File: src/rtl/fifo_pkg.sv
// Shared definitions for the dual-clock FIFO: default sizes, pointer type and
// Gray/binary conversion helpers used by both the read and write controllers.
package fifo_pkg;

  localparam int WIDTH_DEF = 8;
  localparam int DEPTH_DEF = 8;
  localparam int PTR_WIDTH = $clog2(DEPTH_DEF);

  typedef logic [PTR_WIDTH:0] ptr_t;

  // Helpers work on a 32-bit container so any pointer width up to 32 fits;
  // callers zero-extend in and truncate out.
  function automatic logic [31:0] bin2gray(input logic [31:0] b);
    return b ^ (b >> 1);
  endfunction

  function automatic logic [31:0] gray2bin(input logic [31:0] g);
    logic [31:0] b;
    b = g;
    for (int i = 1; i < 32; i++) begin
      b = b ^ (g >> i);
    end
    return b;
  endfunction

endpackage

File: src/rtl/fifo_ptr_sync.sv
// Two-flop synchroniser for a Gray-coded pointer crossing into the local clock.
module fifo_ptr_sync #(
  parameter int W = 4
) (
  input  logic         clk,
  input  logic         rst,
  input  logic [W-1:0] d_in,
  output logic [W-1:0] q_out
);

  logic [W-1:0] meta_q;
  logic [W-1:0] sync_q;

  always_ff @(posedge clk) begin
    if (rst) begin
      meta_q <= '0;
      sync_q <= '0;
    end else begin
      meta_q <= d_in;
      sync_q <= meta_q;
    end
  end

  assign q_out = sync_q;

endmodule

File: src/rtl/fifo_rd_ctrl.sv
// Read-side FIFO controller: synchronises the write pointer, issues RAM reads
// and presents the words as a valid/ready stream through a 2-entry buffer.
module fifo_rd_ctrl
  import fifo_pkg::*;
#(
  parameter int WIDTH     = WIDTH_DEF,
  parameter int DEPTH     = DEPTH_DEF,
  parameter int PTR_WIDTH = $clog2(DEPTH)
) (
  input  logic                 r_clk,
  input  logic                 r_rst,
  input  logic [PTR_WIDTH:0]   wptr_gray_async,
  output logic [PTR_WIDTH:0]   rptr_gray,
  output logic                 mem_rd_en,
  output logic [PTR_WIDTH-1:0] mem_rd_addr,
  input  logic [WIDTH-1:0]     mem_rd_data,
  output logic                 empty,
  output logic [PTR_WIDTH:0]   rd_level,
  output logic [WIDTH-1:0]     data_out,
  output logic                 out_valid,
  input  logic                 out_ready
);

  typedef logic [PTR_WIDTH:0] lptr_t;

  lptr_t            wptr_sync;
  lptr_t            wptr_sync_bin;
  lptr_t            rptr_bin_q, rptr_bin_d;
  lptr_t            rptr_gray_q, rptr_gray_d;
  logic             rd_flight_q, rd_flight_d;
  logic [1:0]       buf_count_q, buf_count_d;
  logic [WIDTH-1:0] buf0_q, buf0_d;
  logic [WIDTH-1:0] buf1_q, buf1_d;
  logic [2:0]       credit;
  logic             issue;
  logic             push;
  logic             pop;

  fifo_ptr_sync #(.W(PTR_WIDTH + 1)) u_wptr_sync (
    .clk   (r_clk),
    .rst   (r_rst),
    .d_in  (wptr_gray_async),
    .q_out (wptr_sync)
  );

  assign wptr_sync_bin = lptr_t'(gray2bin(32'(wptr_sync)));
  assign empty         = (rptr_gray_q == wptr_sync);
  assign rd_level      = wptr_sync_bin - rptr_bin_q;

  assign out_valid = (buf_count_q != 2'd0);
  assign data_out  = buf0_q;
  assign pop       = out_valid && out_ready;
  assign push      = rd_flight_q;

  // A slot freed by this cycle's pop counts as available, which is what lets
  // the loop sustain one word per clock without ever exceeding two outstanding.
  always_comb begin
    credit = {1'b0, buf_count_q} + {2'b00, rd_flight_q} - {2'b00, pop};
    issue  = !empty && (credit < 3'd2);
  end

  assign mem_rd_en   = issue;
  assign mem_rd_addr = rptr_bin_q[PTR_WIDTH-1:0];
  assign rptr_gray   = rptr_gray_q;

  always_comb begin
    rptr_bin_d  = rptr_bin_q;
    rptr_gray_d = rptr_gray_q;
    rd_flight_d = issue;
    if (issue) begin
      rptr_bin_d  = rptr_bin_q + lptr_t'(1);
      rptr_gray_d = lptr_t'(bin2gray(32'(rptr_bin_q + lptr_t'(1))));
    end
  end

  always_comb begin
    buf0_d      = buf0_q;
    buf1_d      = buf1_q;
    buf_count_d = buf_count_q;
    case ({push, pop})
      2'b10: begin
        if (buf_count_q == 2'd0) buf0_d = mem_rd_data;
        else                     buf1_d = mem_rd_data;
        buf_count_d = buf_count_q + 2'd1;
      end
      2'b01: begin
        buf0_d      = buf1_q;
        buf_count_d = buf_count_q - 2'd1;
      end
      2'b11: begin
        if (buf_count_q == 2'd1) begin
          buf0_d = mem_rd_data;
        end else begin
          buf0_d = buf1_q;
          buf1_d = mem_rd_data;
        end
      end
      default: ;
    endcase
  end

  always_ff @(posedge r_clk) begin
    if (r_rst) begin
      rptr_bin_q  <= '0;
      rptr_gray_q <= '0;
      rd_flight_q <= 1'b0;
      buf_count_q <= 2'd0;
      buf0_q      <= '0;
      buf1_q      <= '0;
    end else begin
      rptr_bin_q  <= rptr_bin_d;
      rptr_gray_q <= rptr_gray_d;
      rd_flight_q <= rd_flight_d;
      buf_count_q <= buf_count_d;
      buf0_q      <= buf0_d;
      buf1_q      <= buf1_d;
    end
  end

endmodule

File: config.mk
export PLATFORM = ihp-sg13g2
export DESIGN_NAME = fifo_rd_ctrl
export DESIGN_NICKNAME = d
export VERILOG_FILES = /design/src/rtl/fifo_pkg.sv /design/src/rtl/fifo_ptr_sync.sv /design/src/rtl/fifo_rd_ctrl.sv
export SDC_FILE = /design/constraint.sdc
export NUM_CORES = 1
export LEC_CHECK = 0
export ABC_AREA = 1
export BUFFER_PORTS_ARGS = -buffer_cell sg13g2_buf_2
export CORE_ASPECT_RATIO = 1.25
export CORE_MARGIN = 35
export CORE_UTILIZATION = 28
export CTS_CLUSTER_SIZE = 6
export DETAILED_ROUTE_END_ITERATION = 8
export SKIP_LAST_GASP = 1
export SYNTH_ARGS = -nofsm -noshare
export SYNTH_HDL_FRONTEND = slang
export SYNTH_SLANG_ARGS = --single-unit
File: constraint.sdc
create_clock -name r_clk -period 1.6 [get_ports r_clk]
set_clock_uncertainty 0.15 [all_clocks]
set_input_delay 0.4 -clock r_clk [delete_from_list [all_inputs] [get_ports r_clk]]
set_output_delay 0.4 -clock r_clk [all_outputs]
set_load 0.02 [all_outputs]
==> impl_metrics.csv <==
group,metric,value,unit
cts,clockRootBuffer,"buf_4",
routing,ant_nets,0,
critical_path,rrSetupSlack,0.30,ns
finish,drive_above_1_share,0.222,
die,num_tap_cells,0,
routing,wl_metal4,89,µm
synthesis,ys_ff_latch,35,
cts,cts.sinks,35,
finish,final_cell_mix,"buf_2, tiehi, a21oi_1, dfrbpq_1, o21ai_1",
critical_path,r2r-start,"u_wptr_sync.q_out[3]",
critical_path,critPathLaunchType,"register",
die,start_util,0.295,
synthesis,post_synth_num_cell_types,24,
routing,vias,1469,
timing,worstMarginPinSlew,0.219,ns
critical_path,crit_cells,10,
routing,wl_metal2,3400,µm
die,num_rows,30,
die,die_y,189,µm
die,die_w,166,µm
timing,setup_viol_count_final,4,
critical_path,r2r_cells,9,
critical_path,cp_common_cell,"nand2_2",
die,dieArea,31400,µm²
cts,h-tree-depth,3,
finish,antennaDiodeCount,0,
place,placedCellCount,273,
synthesis,synth_warnings,1,
routing,drc,0,
grt,antenna_found_initial,0,
synthesis,seq_area_frac_synth,0.536,
timing,finalHoldViolCount,0,
critical_path,required,1.05,ns
grt,gr-total-overflow,0,
critical_path,path_class,"reg -> out",
pwr,p_leak,438,nW
synthesis,syn_inst,201,
place,gp_congestion,0.513,
timing,fin_crit_sh,1.10,
critical_path,critPathMaxFanout,3,
die,core-area,10800,µm²
critical_path,end_kind,"primary output",
timing,relSlewSlack,0.913,
critical_path,cp_cell_sequence,"inv_4, nand2_2, nand3_1, nand2_2, xnor2_1, nand2_2, nand3_1, nand3_1, nand2_2, buf_8",
critical_path,cp-startpoint,"u_wptr_sync.q_out[3]",
timing,max_freq,569,MHz
timing,rsz0062_at_grt,"yes",
grt,grt_pass1_vias,1483,
finish,area_growth,24.7,%
synthesis,syn_avg_cell_area,15.9,µm²
place,port_buffers,36,
critical_path,rr_endpoint,"rptr_bin_q[1]",
pwr,irDropWorstVdd,4.53,mV
hold_path,min_path_type,"reg -> reg",
timing,setup_slack,-0.157,ns
finish,final_nets,305,
grt,gr-usage-all-layers,0.0287,
routing,drt_iter0_markers,57,
pwr,power_density,709,nW/µm²
critical_path,critPathBufInv,2,
cts,insertion_delay,0.22,ns
cts,cts_buffer_depth,2,
grt,grt_pass1_wl,9590,µm
finish,fin_cells,293,
run,cap_violations,0,
outcome,status,"complete, but fails checks",
timing,layout_min_cycle_time,1.76,ns
critical_path,worst_path_max_delay_cell,"dfrbpq_2",
synthesis,synth.cell_area,3200,µm²
cts,cts_tree,"built",
critical_path,slowest_delay,0.21,ns
die,num_io_pins,37,
routing,via_per_inst,5.01,
place,dp_hpwl,5190,µm
finish,mostFrequentLayoutCell,"buf_2",
grt,grt_max_degree,9,
timing,setup_tns,-0.325,ns
routing,topRoutingLayerUsed,"Metal4",
timing,drv_fanout,0,
routing,drtPass1Iterations,4,
timing,final_max_slew_viol_count,0,
cts,cts.clk_slew.worst_paths,0.04,ns
critical_path,crit_path_end,"rd_level[3]",
critical_path,crit_arrival,1.21,ns
critical_path,cp_top_family,"simple AND/OR/NAND/NOR gates",
outcome,violations,"setup timing",
cts,cts_buffers,9,
routing,dr_wl_metal3,2930,µm
routing,post_drt_wl_per_cell,21.9,µm
routing,wl,6420,µm
## where the power goes
| part | internal (mW) | switching, mW |
|---|---|---|
| registers | 1.43 | 0.0932 |
| clock network | 0.215 | 0.203 |
| logic | 0.351 | 0.535 |
| total | 1.99 | 0.832 |
## worst register-to-register path: cells and delay by family (launching register included)
family | cells | stage delay (ns)
XOR/XNOR | 1 | 0.09
AO/OA/AOI/OAI | 1 | 0.12
buffers and inverters | 4 | 0.39
flip-flops | 1 | 0.20
AND/OR/NAND/NOR | 3 | 0.19
## metrics by stage
step / hold slack (ns) / area [µm²] / util / setup WS [ns] / total power [mW]
finish: 0.111 / 3990 / 0.368 / -0.157 / 2.83
global placement: 0.0994 / 3760 / 0.347 / 0.0607 / 2.38
detailed placement: 0.101 / 3760 / 0.347 / 0.0229 / 2.40
global route: 0.122 / 3990 / 0.368 / -0.289 / 3.01
CTS: 0.111 / 3950 / 0.364 / -0.158 / 2.84
floorplan: 0.0964 / 3440 / - / 0.124 / 2.08
## state kept, by name, summed over array words and instances, names as in the netlist
name,flops
buf1_q,8
data_out,8
buf_count_q,2
push,1
u_wptr_sync.meta_q,4
u_wptr_sync.q_out,4
rptr_bin_q,4
rptr_gray,4
## cells in the mapped netlist, drive strengths merged
| library cell | n | area share |
|---|---|---|
| a21oi | 32 | 0.091 |
| a221oi | 1 | 0.0045 |
| and3 | 1 | 0.0040 |
| buf | 12 | 0.036 |
| dfrbpq | 35 | 0.54 |
| inv | 23 | 0.043 |
| nand2 | 22 | 0.059 |
| nand2b | 3 | 0.012 |
| nand3 | 7 | 0.020 |
| nor2 | 14 | 0.032 |
| nor2b | 11 | 0.032 |
| nor3 | 3 | 0.0085 |
| o21ai | 26 | 0.074 |
| tiehi | 1 | 0.0023 |
| xnor2 | 7 | 0.032 |
| xor2 | 3 | 0.014 |
## routing by layer
layer	vias up	global-route usage
Metal5	-	0
Metal4	0	0
Metal3	19	0.0460
Metal2	624	0.0709
Metal1	826	-
## worst min path at each step
stage                                startpoint              endpoint  slack [ns]  cells past startpoint
after floorplan           u_wptr_sync.meta_q[0]  u_wptr_sync.q_out[0]         0.1                      1
final                     u_wptr_sync.meta_q[1]  u_wptr_sync.q_out[1]        0.11                      1
after CTS                 u_wptr_sync.meta_q[1]  u_wptr_sync.q_out[1]        0.11                      1
after global placement    u_wptr_sync.meta_q[1]  u_wptr_sync.q_out[1]         0.1                      1
after detailed placement  u_wptr_sync.meta_q[1]  u_wptr_sync.q_out[1]        0.10                      1
after global routing      u_wptr_sync.meta_q[1]  u_wptr_sync.q_out[1]        0.12                      1
## cell type report
cell class / instances / area [µm²]
repair buffers: 56 / 488
fillers: 734 / 6850
multi-input cells: 130 / 1230
inverters: 23 / 138
clock inverters: 5 / 27.2
tie cells: 35 / 254
flip-flops and latches: 35 / 1720
clock buffers: 9 / 131
## timing repair
| item | in CTS | in global routing |
|---|---|---|
| pin swaps | 1 | 2 |
| endpoints found under the setup margin | 4 | 5 |
| setup buffers | 5 | 4 |
| hold buffers | 0 | 0 |
| gates resized for setup | 2 | 4 |
## logic make-up after synthesis
family	after synthesis	share of synthesized area
simple gates	61	0.167
compound gates	59	0.169
flops	35	0.536
buf+inv	35	0.0795
xor+xnor	10	0.0454
other cells	1	0.00227
No activity file was read; power rests on OpenSTA's default activity.
